[src/rtl/range_pkg.sv]
// Types shared by the range-table scan reader and the range-table writer.
// Holds the entry layout, the default table geometry and the reader FSM states.
package range_pkg;

    localparam int SIZE_DEF  = 32;
    localparam int IDX_W_DEF = 5;

    typedef struct packed {
        logic [31:0] first;
        logic [31:0] last;
    } range_t;

    typedef enum logic [1:0] {
        ST_IDLE = 2'd0,
        ST_SCAN = 2'd1,
        ST_RESP = 2'd2
    } state_e;

endpackage

[src/rtl/range_cmp.sv]
// Inclusive unsigned containment test: first <= addr <= last.
// An inverted entry (first > last) can never satisfy both bounds, so it never matches.
module range_cmp
    import range_pkg::*;
(
    input  logic [31:0] addr,
    input  range_t      rng,
    output logic        in_range
);

    always_comb begin
        in_range = (addr >= rng.first) && (addr <= rng.last);
    end

endmodule

[src/rtl/range_scan_reader.sv]
// Looks up an address in a range table by scanning one entry per cycle from index 0,
// reporting the first entry whose inclusive bounds contain the address.
module range_scan_reader
    import range_pkg::*;
#(
    parameter int SIZE  = SIZE_DEF,
    parameter int IDX_W = IDX_W_DEF
) (
    input  logic             clk_i,
    input  logic             rst_ni,
    input  logic             flush_i,
    input  logic             req_valid_i,
    output logic             req_ready_o,
    input  logic [31:0]      req_addr_i,
    input  logic [IDX_W:0]   tbl_count_i,
    output logic [IDX_W-1:0] tbl_idx_o,
    input  logic [31:0]      tbl_first_i,
    input  logic [31:0]      tbl_last_i,
    output logic             rsp_valid_o,
    input  logic             rsp_ready_i,
    output logic             rsp_hit_o,
    output logic [IDX_W-1:0] rsp_idx_o,
    output logic [31:0]      rsp_first_o,
    output logic [31:0]      rsp_last_o
);

    localparam logic [IDX_W:0] SIZE_CNT = (IDX_W+1)'(SIZE);

    state_e           state;
    state_e           state_nxt;
    logic [IDX_W-1:0] idx;
    logic [31:0]      addr_q;
    logic [IDX_W:0]   cnt_q;
    logic [IDX_W:0]   cnt_clamp;
    range_t           entry;
    logic             in_range;
    logic             match;
    logic             scan_end;

    logic             rsp_hit_q;
    logic [IDX_W-1:0] rsp_idx_q;
    logic [31:0]      rsp_first_q;
    logic [31:0]      rsp_last_q;

    always_comb begin
        cnt_clamp = (tbl_count_i > SIZE_CNT) ? SIZE_CNT : tbl_count_i;
    end

    assign entry = '{first: tbl_first_i, last: tbl_last_i};

    range_cmp u_cmp (
        .addr     (addr_q),
        .rng      (entry),
        .in_range (in_range)
    );

    // An empty table still spends one SCAN cycle, so every miss answers after max(N,1) edges.
    always_comb begin
        match    = (state == ST_SCAN) && (cnt_q != '0) && in_range;
        scan_end = (({1'b0, idx} + (IDX_W+1)'(1)) >= cnt_q);
    end

    always_ff @(posedge clk_i) begin
        if (!rst_ni) begin
            state <= ST_IDLE;
        end else begin
            state <= state_nxt;
        end
    end

    always_comb begin
        state_nxt = state;
        case (state)
            ST_IDLE: if (req_valid_i)        state_nxt = ST_SCAN;
            ST_SCAN: if (match || scan_end)  state_nxt = ST_RESP;
            ST_RESP: if (rsp_ready_i)        state_nxt = ST_IDLE;
            default:                         state_nxt = ST_IDLE;
        endcase
        if (flush_i) begin
            state_nxt = ST_IDLE;
        end
    end

    always_comb begin
        req_ready_o = (state == ST_IDLE);
        rsp_valid_o = (state == ST_RESP);
        tbl_idx_o   = (state == ST_SCAN) ? idx : '0;
    end

    // Response registers are only non-zero while a hit is being presented.
    always_ff @(posedge clk_i) begin
        if (!rst_ni) begin
            idx         <= '0;
            addr_q      <= '0;
            cnt_q       <= '0;
            rsp_hit_q   <= 1'b0;
            rsp_idx_q   <= '0;
            rsp_first_q <= '0;
            rsp_last_q  <= '0;
        end else if (flush_i) begin
            idx         <= '0;
            rsp_hit_q   <= 1'b0;
            rsp_idx_q   <= '0;
            rsp_first_q <= '0;
            rsp_last_q  <= '0;
        end else begin
            case (state)
                ST_IDLE: begin
                    if (req_valid_i) begin
                        addr_q      <= req_addr_i;
                        cnt_q       <= cnt_clamp;
                        idx         <= '0;
                        rsp_hit_q   <= 1'b0;
                        rsp_idx_q   <= '0;
                        rsp_first_q <= '0;
                        rsp_last_q  <= '0;
                    end
                end
                ST_SCAN: begin
                    if (match) begin
                        rsp_hit_q   <= 1'b1;
                        rsp_idx_q   <= idx;
                        rsp_first_q <= tbl_first_i;
                        rsp_last_q  <= tbl_last_i;
                        idx         <= '0;
                    end else if (scan_end) begin
                        idx <= '0;
                    end else begin
                        idx <= idx + IDX_W'(1);
                    end
                end
                ST_RESP: begin
                    if (rsp_ready_i) begin
                        rsp_hit_q   <= 1'b0;
                        rsp_idx_q   <= '0;
                        rsp_first_q <= '0;
                        rsp_last_q  <= '0;
                    end
                end
                default: begin
                    idx <= '0;
                end
            endcase
        end
    end

    assign rsp_hit_o   = rsp_hit_q;
    assign rsp_idx_o   = rsp_idx_q;
    assign rsp_first_o = rsp_first_q;
    assign rsp_last_o  = rsp_last_q;

endmodule

[config.mk]
export PLATFORM = asap7
export DESIGN_NAME = range_scan_reader
export DESIGN_NICKNAME = d
export VERILOG_FILES = /design/src/rtl/range_pkg.sv /design/src/rtl/range_cmp.sv /design/src/rtl/range_scan_reader.sv
export SDC_FILE = /design/constraint.sdc
export NUM_CORES = 1
export LEC_CHECK = 0
export BUFFER_PORTS_ARGS = -buffer_cell BUFx4_ASAP7_75t_R
export CAP_MARGIN = 0
export CORE_MARGIN = 1.5
export CORE_UTILIZATION = 35
export CORNER = BC
export CTS_CLUSTER_SIZE = 20
export DETAILED_ROUTE_END_ITERATION = 6
export PLACE_DENSITY = 0.62
export SLEW_MARGIN = 10
export SYNTH_ARGS = -nofsm -noshare
export SYNTH_HDL_FRONTEND = slang
export SYNTH_SLANG_ARGS = --single-unit
[constraint.sdc]
# times in ps, capacitances in fF
create_clock -name clk_i -period 250 [get_ports clk_i]
set_input_delay 50 -clock clk_i [delete_from_list [all_inputs] [get_ports clk_i]]
set_output_delay 50 -clock clk_i [all_outputs]
set_load 0.5 [all_outputs]
; Word-level counts from Yosys, hierarchy flattened
; Index checks and enable logic that the tools add are counted.
[word_totals]
elab_cells = 58
regBits = 115
[classes]
mux = 23
bitwise = 3
n_reduce_logical = 12
n_lt_le_gt_ge = 4
addsub = 2
n_eq_ne = 6
[op_table]
columns = op, count
row1 = $pmux 32 s3, 2
row2 = $mux 32, 4
row3 = $ge 32x32->1, 1
row4 = $le 32x32->1, 1
row5 = $mux 5, 6
row6 = $pmux 5 s3, 2
row7 = $add 5x1->6 const B, 1
row8 = $ge 6x6->1, 1
row9 = $gt 6x6->1 const B, 1
row10 = $mux 2, 3
row11 = $mux 6, 1
row12 = $ne 2x2->1 const B, 3
row13 = $pmux 2 s3, 1
row14 = $reduce_and 3->1, 2
row15 = $reduce_bool 6->1, 1
row16 = $add 5x1->5 const B, 1
row17 = $reduce_and 4->1, 1
row18 = $logic_and 1x1->1, 3
row19 = $mux 1, 3
row20 = $not 1->1, 3
row21 = $pmux 1 s3, 1
row22 = $reduce_bool 3->1, 1
row23 = $eq 2x1->1 const B, 1
row24 = $eq 2x2->1 const B, 1
row25 = other kinds (5), 5

; Logic depth before layout (Yosys ltp)
; Gate-level depths: netlist (run 1).
[logic_depth]
depth_word = 6
ltp_mapped = 11

; Cells and area by module
; A second synthesis (run 1) with hierarchy kept.
[hier_totals]
cells_unflattened = 790
hier_area_um2 = 95.528
[by_module_without_submodules]
columns = module, seq_area_each_um2, instances, area_each_um2, cells_each
row1 = range_scan_reader, 33.534, 1, 71.515, 568
row2 = range_cmp, 0.000, 1, 24.013, 222

; Worst setup path after synthesis (run 1)
; No wires, ideal clock.
[synth_path]
path_type = reg-to-reg
start = register addr_q[29]
end = register rsp_first_q[10] (netlist: rsp_first_o[10])
t_arrival_ps = 267.8
t_required_ps = 235.7
slack_ps = -32.1
n_path_buf = 2
synth_period_minus_slack_ps = 282.1
path_stages_with_launch = 10
cell_sequence = DFFHQNx1 > XNOR2x2 > OR5x1 > OR4x1 > OR3x1 > OA22x2 > BUFx4f > BUFx2 > OR5x1 > OAI21x1
[synth_between]
elab_chain_cells = 5
elab_cells_between_ends = 6
classes_between = 2 x order compare / 1 x eq/ne / 3 x reduce/logical
[synth_lines]
columns = item, line
row1 = "start, declared", range_scan_reader.sv:32  ; logic [31:0] addr_q;
row2 = "start signal, assigned", range_scan_reader.sv:110  ; addr_q <= req_addr_i;
row3 = $ge 32x32->1 or $le 32x32->1 (tied branches), range_cmp.sv:12  ; in_range = (addr >= rng.first) && (addr <= rng.last);
row4 = $logic_and 1x1->1 *, range_cmp.sv:12
row5 = $logic_and 1x1->1 *, range_scan_reader.sv:59  ; match = (state == ST_SCAN) && (cnt_q != '0) && in_range;
row6 = $ne 2x2->1 (no line) *, n/a
row7 = $reduce_and 4->1 (no line) *, n/a
row8 = "end signal, assigned", range_scan_reader.sv:123  ; rsp_first_q <= tbl_first_i;
row9 = "end, declared", range_scan_reader.sv:42  ; logic [31:0] rsp_first_q;
; Every way passes the cells marked *; elsewhere a longest branch is shown, timed or not.
; A chain may end at the register's enable or synchronous reset.

; Worst setup path after layout (run 1)
[layout_path]
start = register addr_q[30]
end = register rsp_first_q[18] (netlist: rsp_first_o[18])
; The elaborated chain is that of the path after synthesis.

==> results of run 1 <==
[flip-flops by register name, summed over array words and instances, names as in the netlist]
signal and flops:
state 2, rsp_first_o 32, addr_q 32, idx 5, cnt_q 6, rsp_idx_o 5, rsp_hit_o 1, rsp_last_o 32
[final cells by class]
class / count / share of cell area (%)
inverter: 135 / 4.17
clock buffer: 26 / 3.50
clock inverter: 6 / 0.309
timing repair buffer: 319 / 22.8
multi-input combinational: 556 / 42.8
tap: 126 / 2.60
sequential: 115 / 23.8
[worst max path at each step]
stage	start	endpoint	slack, ps	cells after the start
2_1_floorplan	addr_q[18]	rsp_first_o[10]	-23	10
3_3_place_gp	tbl_last_i[23]	rsp_first_o[20]	-52	11
3_5_place_dp	tbl_last_i[23]	rsp_first_o[18]	-55	11
4_1_cts	addr_q[29]	rsp_first_o[18]	-35	10
5_1_grt	addr_q[29]	rsp_first_o[18]	-43	10
6_report	addr_q[30]	rsp_first_o[18]	-38	10
[cells in the mapped netlist (all sizes together)]
library cell  count  area (um^2)
AND2             47         4.23
AND3             38         3.32
AND4              2        0.204
AND5              1        0.117
AO21             37         3.25
AO22              1        0.131
AO221             4        0.583
AO32              2        0.233
AOI21             3        0.350
AOI211            2        0.350
AOI22             2        0.292
BUF              70         5.82
DFFHQN          115         33.5
INV             135         5.90
MAJ              19         2.49
NAND2            41         3.59
NOR2             15         1.31
NOR3              2        0.321
OA21             13         1.33
OA211            65         7.58
OA22             11         1.60
OA221             1        0.233
OA31              2        0.437
OAI21            54         6.30
OAI22             2        0.292
OR2              23         2.01
OR3              53         4.64
OR4              14         1.44
OR5              60         7.00
XNOR2            37         6.08
XOR2              5        0.802
[metrics by stage]
stage          instances  hold slack [ps]  setup WS, ps  TNS (ps)  power, W
2_1_floorplan        876             43.4         -22.7     -1606   0.00106
3_3_place_gp        1243             44.5         -51.9     -3815   0.00123
3_5_place_dp        1243             44.2         -55.0     -3993   0.00124
4_1_cts             1281             10.8         -34.6     -2347   0.00210
5_1_grt             1283             9.46         -43.1     -3006   0.00215
6_report            1283             13.3         -38.0     -2537   0.00210
[per-layer routing]
layer  track usage, %  wire length (um)  vias up
M7                  0                 0        -
M6                  0                 0        0
M5               2.84               149        4
M4               3.18               289      131
M3               17.3              1440      532
M2               19.3              1180     4898
M1                  -                 -     3580
[cell families after synthesis]
kind of cell    Yosys count
fa+ha+maj                19
compound gates          199
flops                   115
simple gates            296
xor+xnor                 42
buf+inv                 205
[repair_timing]
| item | 4_1_cts | 5_1_grt |
|---|---|---|
| endpoints found under the setup margin | 77 | 77 |
| resized for setup | 7 | 7 |
| setup buffers | 6 | 1 |
| cloned | 0 | 1 |
| pin swaps | 20 | 15 |
| hold endpoints to repair | 0 | 0 |
[power groups by stage]
stage | registers, W | clock network (W) | logic, W
floorplan | 0.000766 | 0 | 0.000298
global placement | 0.000764 | 0 | 0.000470
detailed placement | 0.000764 | 0 | 0.000471
CTS | 0.000744 | 0.000879 | 0.000482
global route | 0.000745 | 0.000904 | 0.000506
finish | 0.000744 | 0.000872 | 0.000488
[critical path, delay by kind of cell (launching register included)]
family	cells	cell delay, ps
compound gates	4	62
xor+xnor	1	28
buf+inv	2	39
flops	1	49
simple gates	3	89
==> impl_metrics.env, run 1 <==
export IMPL_status="complete, but fails checks"
export IMPL_violations="setup timing"
export IMPL_r2r_start="addr_q[30]"
export IMPL_place_hpwl_mm=2.37
export IMPL_ir_worst_vdd_uv=4820
export IMPL_skew_ps=3.38
export IMPL_ys_seq_area_share_pct=31.7
export IMPL_gr_usage_all_layers_pct=8.72
export IMPL_p_int_w=0.00154
export IMPL_crit_required_ps=302
export IMPL_leakage_nw=102
export IMPL_slowest_stage="DFFHQNx2"
export IMPL_min_delay_path_depth=2
export IMPL_synth_simple_gate_area_share_pct=26.6
export IMPL_rows=63
export IMPL_core_area_um2=295
export IMPL_placed_cell_area_um2=135
export IMPL_worst_setup_path_start_kind="flop"
export IMPL_final_common_cell="BUFx4"
export IMPL_via_per_inst=7.13
export IMPL_synth_xor_area_share_pct=6.51
export IMPL_period_minus_slack_ps=288
export IMPL_r2r_slack_ps=-38
export IMPL_combinationalPowerShare_pct=23.2
export IMPL_drt_iter0_drc=262
export IMPL_grt_overflow=0
export IMPL_crit_fanout=7
export IMPL_grt_pass1_vias=8436
export IMPL_fin_util_pct=48.0
export IMPL_synth_cells=876
export IMPL_io_pins=184
export IMPL_syn_avg_cell_area_um2=0.121
export IMPL_drv_cap=0
export IMPL_antenna_cells=0
export IMPL_synth_nets=983
export IMPL_min_period_over_period_pct=115
export IMPL_setup_ws_ps=-38.0
export IMPL_dieArea_um2=416
export IMPL_timing_fmax_mhz=3470
export IMPL_power_density_nw_per_um2=14900
export IMPL_synth_comb_area_leader="simple AND/OR/NAND/NOR gates"
export IMPL_power_share_clock_pct=41.4
export IMPL_cts_tree="done"
export IMPL_yosysWarnings=1
export IMPL_multi_input_area_um2=60.6
export IMPL_start_util_pct=35.9
export IMPL_num_nets_final=1251
export IMPL_min_from="req_addr_i[7]"
export IMPL_wl_per_cell_um=2.38
export IMPL_insertion_delay_ps=62
export IMPL_cts_root_buf="BUFx4"
export IMPL_maxSlewViolCount=0
export IMPL_cp_end_kind="flop"
export IMPL_reg2reg_to="rsp_first_o[18]"
export IMPL_hold_viol=0
export IMPL_wl_mm=3.05
export IMPL_grt_max_degree=50
export IMPL_dr_pass1_iters=4
export IMPL_ant_nets=0
export IMPL_gp_congestion=0.559
export IMPL_max_stage_delay_ps=49
export IMPL_hold_end="addr_q[7]"
export IMPL_p_sw_share_pct=26.6
export IMPL_finalSetupViolations=77
export IMPL_drc=0
export IMPL_slew_headroom_pct=70.2
export IMPL_hp_class="in -> reg"
export IMPL_final_area_um2=141
export IMPL_cts_sinks=115
export IMPL_die_w_um=20.4
export IMPL_rsz0062_at_grt="yes"
export IMPL_ys_ff_latch=115
export IMPL_drive_above_1_share_pct=50.0
export IMPL_cts_hold_buf=0
export IMPL_cts_max_path_buffers=2
export IMPL_n_fill_cell=1569
export IMPL_power_switching_w=0.000559
export IMPL_cp_arrival_ps=340
export IMPL_grt_first_pass_wirelength_mm=4.52
export IMPL_portBuffers=183
export IMPL_netlist_cell_type_count=39
export IMPL_synth_compound_area_share_pct=21.7
export IMPL_syn_to_final_growth_pct=33.8
export IMPL_path_class="reg -> reg"
export IMPL_fp_dieH_um=20.4
export IMPL_rr_worst_depth=10
export IMPL_cts_buffers=17
export IMPL_seq_power_share_pct=35.4
export IMPL_synth_fa_ha_area_share_pct=2.36
export IMPL_path_clk_slew_ps=11
export IMPL_worst_path_most_repeated_cell="OAI21x1"
export IMPL_tightest_slew_ps=95.3
export IMPL_ff_latch_area_um2=33.7
export IMPL_final_cell_mix="184 x BUFx4, 135 x INVx1, 112 x BUFx3"
export IMPL_htree_levels=4
export IMPL_crit_chain="XNOR2x2, OR5x1, OR4x1, OR3x1, OAI21x1, OA22x2, OAI21x1, BUFx6f, BUFx12f, OAI21x1"
export IMPL_syn_area_um2=106
export IMPL_vias=9145
Note: power is estimated with default switching activity, not from simulation.
==> run 2, diff against run 1 <==
--- a/config.mk
+++ b/config.mk
@@ -7,12 +7,14 @@
 export LEC_CHECK = 0
 export BUFFER_PORTS_ARGS = -buffer_cell BUFx4_ASAP7_75t_R
 export CAP_MARGIN = 0
+export CELL_PAD_IN_SITES_DETAIL_PLACEMENT = 1
+export CELL_PAD_IN_SITES_GLOBAL_PLACEMENT = 1
 export CORE_MARGIN = 1.5
 export CORE_UTILIZATION = 35
 export CORNER = BC
 export CTS_CLUSTER_SIZE = 20
 export DETAILED_ROUTE_END_ITERATION = 6
-export PLACE_DENSITY = 0.62
+export PLACE_DENSITY = 0.76
 export SLEW_MARGIN = 10
 export SYNTH_ARGS = -nofsm -noshare
 export SYNTH_HDL_FRONTEND = slang
==> run 2 against run 1 <==
Against the previous run:
- the run still ends with setup timing unresolved
- flip-flop and latch count stayed put
- register-to-register slack got worse by 5 ps
- non-clock buffer count up 4
- core utilization is 0.83 points higher
- sequential share of layout area shrank 0.43 points
- global-route usage up 0.69 points
- clock skew up 7.3 ps
- final area increased by 1.7%
- worst setup slack worse by 5.0 ps
- clock power grew 13%
- wire length grew 9.1%
- critical path type unchanged
- largest power group unchanged
==> impl_metrics.env, run 2 (synthesis gave the netlist of run 1 again) <==
export IMPL_final_cell_mix="184 x BUFx4, 135 x INVx1, 107 x DFFHQNx1"
export IMPL_worst_setup_path_start_kind="flop"
export IMPL_gp_congestion=0.558
export IMPL_crit_fanout=7
export IMPL_min_from="req_addr_i[17]"
export IMPL_gr_usage_m4_pct=3.08
export IMPL_ir_worst_vdd_uv=5620
export IMPL_via_per_inst=7.32
export IMPL_io_pins=184
export IMPL_dr_pass1_iters=4
export IMPL_antenna_cells=0
export IMPL_cts_sinks=115
export IMPL_timing_fmax_mhz=3410
export IMPL_hp_class="in -> reg"
export IMPL_final_common_cell="BUFx4"
export IMPL_gr_usage_all_layers_pct=9.41
export IMPL_crit_chain="XNOR2x1, OR5x1, OR4x1, AO21x1, OA31x2, AO21x2, OAI21x1, BUFx6f, BUFx12f, BUFx12f, OAI21x1"
export IMPL_drv_cap=0
export IMPL_ant_nets=0
export IMPL_fp_dieH_um=20.4
export IMPL_ff_latch_area_um2=33.7
export IMPL_wl_per_cell_um=2.59
export IMPL_grt_overflow=0
export IMPL_path_clk_slew_ps=11
export IMPL_finalSetupViolations=77
export IMPL_vias=9429
export IMPL_leakage_nw=105
export IMPL_critPathLaunch="addr_q[22]"
export IMPL_busiest_layer="M2"
export IMPL_place_hpwl_mm=2.53
export IMPL_violations="setup timing"
export IMPL_path_class="reg -> reg"
export IMPL_rows=63
export IMPL_cts_root_buf="BUFx4"
export IMPL_syn_to_final_growth_pct=36.1
export IMPL_cts_buffers=17
export IMPL_rsz0062_at_grt="yes"
export IMPL_htree_levels=4
export IMPL_tightest_slew_ps=104
export IMPL_reg2reg_to="rsp_last_o[4]"
export IMPL_r2r_start="addr_q[22]"
export IMPL_grt_max_degree=48
export IMPL_crit_required_ps=309
export IMPL_status="complete, but fails checks"
export IMPL_fin_util_pct=48.8
export IMPL_core_area_um2=295
export IMPL_multi_input_area_um2=60.7
export IMPL_maxSlewViolCount=0
export IMPL_drc=0
export IMPL_rr_worst_depth=11
export IMPL_power_density_nw_per_um2=15600
export IMPL_m3_usage_pct=19.6
export IMPL_dieArea_um2=416
export IMPL_wl_mm=3.33
export IMPL_cts_max_path_buffers=2
export IMPL_use_m2_pct=20.3
export IMPL_start_util_pct=35.9
export IMPL_setup_ws_ps=-43.1
export IMPL_slew_headroom_pct=67.5
export IMPL_drt_iter0_drc=231
export IMPL_num_nets_final=1256
export IMPL_grt_pass1_vias=8875
export IMPL_grt_first_pass_wirelength_mm=4.87
export IMPL_slowest_stage="DFFHQNx2"
export IMPL_n_fill_cell=2004
export IMPL_cts_tree="done"
export IMPL_hold_end="addr_q[17]"
export IMPL_drive_above_1_share_pct=50.1
export IMPL_hold_viol=0
export IMPL_insertion_delay_ps=68
export IMPL_cp_end_kind="flop"
export IMPL_max_stage_delay_ps=53
export IMPL_skew_ps=10.6
export IMPL_cp_arrival_ps=352
export IMPL_die_w_um=20.4
export IMPL_min_delay_path_depth=2
export IMPL_r2r_slack_ps=-43
export IMPL_power_total_w=0.00225
export IMPL_min_period_over_period_pct=117
export IMPL_period_minus_slack_ps=293
export IMPL_portBuffers=183
[run 2: cell count changes in the layout (fill, tap and decap cells not counted)]
cell and change:
BUFx12f +6, AO22x1 -1, DFFHQNx1 +2, BUFx2 +1, INVx3 -3, BUFx6f +5, AO21x2 +1, BUFx12 +5
DFFHQNx2 -2, AO22x2 +1, BUFx4f -3, BUFx3 -7
[run 2: metrics by stage]
step / setup TNS (ps) / instances / hold WS (ps) / setup WS [ps] / instance area, um^2
3_3_place_gp: -3546 / 1240 / 44.6 / -53.6 / 135
3_5_place_dp: -3833 / 1240 / 44.7 / -55.9 / 135
2_1_floorplan: -1606 / 876 / 43.4 / -22.7 / 106
6_report: -2826 / 1288 / 9.50 / -43.1 / 144
5_1_grt: -3196 / 1288 / 5.85 / -48.0 / 144
4_1_cts: -2784 / 1276 / 10.7 / -40.6 / 142
[run 2: final cells by class]
type                    instances  share of cell area [%]
flip-flops and latches        115                    23.4
inverters                     135                    4.10
repair buffers                323                    23.5
clock buffers                  29                    4.12
well taps                     126                    2.55
clock inverters                 3                   0.152
multi-input cells             557                    42.2
[run 2: routing by layer]
layer  routed length (um)  share of wire [%]
M2                   1250                 37
M3                   1650                 49
M4                    295                8.9
M5                    140                4.2
M6                      0                  0
M7                      0                  0
[run 2: critical path: cells and delay by family (launching register included)]
family | cells | cell delay (ps)
AO/OA/AOI/OAI | 5 | 90
AND/OR/NAND/NOR | 2 | 66
flip-flops | 1 | 53
buffers and inverters | 3 | 50
XOR/XNOR | 1 | 19
[run 2: worst max path at each step]
stage,end,cells after the start
floorplan,rsp_first_o[10],10
global placement,rsp_first_o[5],10
detailed placement,rsp_hit_o,10
CTS,rsp_last_o[11],10
global route,rsp_first_o[9],9
finish,rsp_last_o[4],11
[run 2: what timing repair did]
item | in CTS | in global routing
setup endpoints to repair | 77 | 77
gates cloned | 2 | 5
setup buffers | 2 | 7
hold endpoints to repair | 0 | 0
gates resized for setup | 14 | 26
pin swaps | 13 | 20
hold buffers | 0 | 0
[run 2: report_power, final]
| group | switching (W) | internal (W) | leakage (nW) |
|---|---|---|---|
| sequential | 0.0000227 | 0.000722 | 19.2 |
| combinational | 0.000232 | 0.000284 | 80.3 |
| clock | 0.000316 | 0.000672 | 5.81 |
==> run 3, diff against run 2 <==
--- a/config.mk
+++ b/config.mk
@@ -10,11 +10,11 @@
 export CELL_PAD_IN_SITES_DETAIL_PLACEMENT = 1
 export CELL_PAD_IN_SITES_GLOBAL_PLACEMENT = 1
 export CORE_MARGIN = 1.5
-export CORE_UTILIZATION = 35
+export CORE_UTILIZATION = 24
 export CORNER = BC
 export CTS_CLUSTER_SIZE = 20
 export DETAILED_ROUTE_END_ITERATION = 6
-export PLACE_DENSITY = 0.76
+export PLACE_DENSITY = 0.57
 export SLEW_MARGIN = 10
 export SYNTH_ARGS = -nofsm -noshare
 export SYNTH_HDL_FRONTEND = slang
==> run 3 against run 2 <==
Against the previous run:
- the flow still finishes with violations (setup timing)
- sequential share of layout area rose by 0.090 points
- clock-buffer cell count fell by 1
- first-iteration DRC count fell by 18%
- critical path type unchanged
- final area fell by 0.38%
- register-to-register slack improved by 7 ps
- critical path depth fell by 2
- worst hold slack got worse by 0.85 ps
- die area rose by 39%
- flip-flop and latch count did not move
==> impl_metrics.env, run 3 (synthesis gave the netlist of run 1 again) <==
export IMPL_antenna_cells=0
export IMPL_critPathTopFamily="simple AND/OR/NAND/NOR gates"
export IMPL_hp_class="in -> reg"
export IMPL_p_int_w=0.00161
export IMPL_crit_required_ps=300
export IMPL_r2r_start="addr_q[15]"
export IMPL_drt_iter0_drc=189
export IMPL_power_share_clock_pct=43.2
export IMPL_drv_cap=0
export IMPL_setup_ws_ps=-36.5
export IMPL_violations="setup timing"
export IMPL_rows=77
export IMPL_grt_max_degree=50
export IMPL_final_cell_mix="184 x BUFx4, 135 x INVx1, 116 x BUFx3"
export IMPL_cts_buffers=17
export IMPL_gr_usage_all_layers_pct=7.29
export IMPL_wl_mm=3.53
export IMPL_ir_worst_vdd_uv=4870
export IMPL_critPathLaunch="addr_q[15]"
export IMPL_portBuffers=183
export IMPL_timing_fmax_mhz=3490
export IMPL_gp_congestion=0.552
export IMPL_cp_depth=9
export IMPL_cts_hold_buf=0
export IMPL_place_hpwl_mm=2.80
export IMPL_cts_tree="done"
export IMPL_crit_fanout=17
export IMPL_syn_to_final_growth_pct=35.5
export IMPL_io_pins=184
export IMPL_crit_chain="XNOR2x2, OR5x1, OR5x1, OR3x1, OA22x2, BUFx6f, OA21x2, BUFx3, NOR3x1"
export IMPL_tightest_slew_ps=113
export IMPL_max_stage_delay_ps=49
export IMPL_htree_levels=4
export IMPL_grt_pass1_vias=8836
export IMPL_core_area_um2=436
export IMPL_worst_setup_path_start_kind="flop"
export IMPL_status="complete, but fails checks"
export IMPL_leakage_nw=103
export IMPL_start_util_pct=24.3
export IMPL_path_class="reg -> reg"
export IMPL_grt_overflow=0
export IMPL_seq_power_share_pct=34.1
export IMPL_cp_end_kind="flop"
export IMPL_cts_root_buf="BUFx4"
export IMPL_insertion_delay_ps=67
export IMPL_finalHoldWorstSlack_ps=8.65
export IMPL_wl_per_cell_um=2.68
export IMPL_min_from="req_addr_i[14]"
export IMPL_dp_slack_ps=-59.5
export IMPL_rr_worst_depth=9
export IMPL_slowest_stage="DFFHQNx2"
export IMPL_rsz0062_at_grt="yes"
export IMPL_grt_first_pass_wirelength_mm=5.21
export IMPL_cts_max_path_buffers=2
export IMPL_slew_headroom_pct=64.8
export IMPL_hold_viol=0
export IMPL_fp_dieH_um=24.0
export IMPL_min_period_over_period_pct=115
export IMPL_die_w_um=24.0
export IMPL_p_sw_share_pct=25.9
export IMPL_reg2reg_to="state[1]"
export IMPL_via_per_inst=6.93
export IMPL_hold_end="addr_q[14]"
export IMPL_ant_nets=0
export IMPL_r2r_slack_ps=-36
export IMPL_period_minus_slack_ps=286
export IMPL_skew_ps=8.50
export IMPL_cp_arrival_ps=336
export IMPL_drive_above_1_share_pct=50.0
export IMPL_min_delay_path_depth=2
export IMPL_drc=0
export IMPL_path_clk_slew_ps=13
export IMPL_maxSlewViolCount=0
export IMPL_dieArea_um2=576
export IMPL_power_switching_w=0.000564
export IMPL_combinationalPowerShare_pct=22.7
export IMPL_worst_path_most_repeated_cell="OR5x1"
export IMPL_vias=9127
export IMPL_power_density_nw_per_um2=15200
export IMPL_tns_ps=-2535
export IMPL_final_common_cell="BUFx4"
export IMPL_cts_sinks=115
export IMPL_num_nets_final=1257
export IMPL_finalSetupViolations=77
export IMPL_dr_pass1_iters=4
export IMPL_path_buf_inv=2
-- run 3: changes by cell type in the layout (fill, tap and decap cells not counted), moves of 2 or more --
cell,delta
BUFx3,+11
BUFx12f,-6
BUFx12,-2
BUFx6f,-2
-- run 3: layer usage --
layer | wire [um] | global-route usage, % | up-vias | part of all wire (%)
M7 | 0 | 0 | - | 0
M6 | 0 | 0 | 0 | 0
M5 | 195 | 2.88 | 0 | 5.5
M4 | 262 | 2.93 | 123 | 7.4
M3 | 1600 | 13.7 | 400 | 45
M2 | 1470 | 16.3 | 5010 | 42
M1 | - | - | 3594 | -
-- run 3: cell type report --
type,instances,area [um^2]
timing repair buffer,324,32.8
fill,2489,292
clock buffer,28,5.54
clock inverter,4,0.321
tap,154,4.49
inverter,135,5.90
sequential,115,33.7
multi-input combinational,557,60.7
-- run 3: worst max path at each step --
stage / to / slack [ps]
2_1_floorplan: rsp_first_o[10] / -23
3_3_place_gp: rsp_last_o[17] / -57
3_5_place_dp: rsp_last_o[16] / -59
4_1_cts: rsp_last_o[3] / -33
5_1_grt: state[0] / -44
6_report: state[1] / -36
-- run 3: through the flow --
| stage | cell area, um^2 | utilization [%] | cells | power (W) |
|---|---|---|---|---|
| after floorplan | 106 | - | 876 | 0.00106 |
| after global placement | 136 | 31.2 | 1275 | 0.00124 |
| after detailed placement | 136 | 31.2 | 1275 | 0.00124 |
| after CTS | 143 | 32.9 | 1316 | 0.00220 |
| after global routing | 143 | 32.9 | 1317 | 0.00224 |
| final | 143 | 32.9 | 1317 | 0.00218 |
-- run 3: power groups by stage --
stage	clock, W	sequential, W	combinational [W]
2_1_floorplan	0	0.000766	0.000298
3_3_place_gp	0	0.000763	0.000479
3_5_place_dp	0	0.000763	0.000480
4_1_cts	0.000957	0.000743	0.000496
5_1_grt	0.000980	0.000743	0.000515
6_report	0.000942	0.000742	0.000494
-- run 3: worst reg2reg max path: cells and delay by family (launching register included) --
kind	cells	stage delay, ps
compound gates	2	55
xor+xnor	1	29
buf+inv	2	37
flops	1	49
simple gates	4	99
-- run 3: repair_timing --
action / CTS / global route
pin swaps: 19 / 6
setup buffers: 7 / 1
cloned: 2 / 0
resized for setup: 11 / 2
hold endpoints to repair: 0 / 0
setup endpoints to repair: 77 / 77
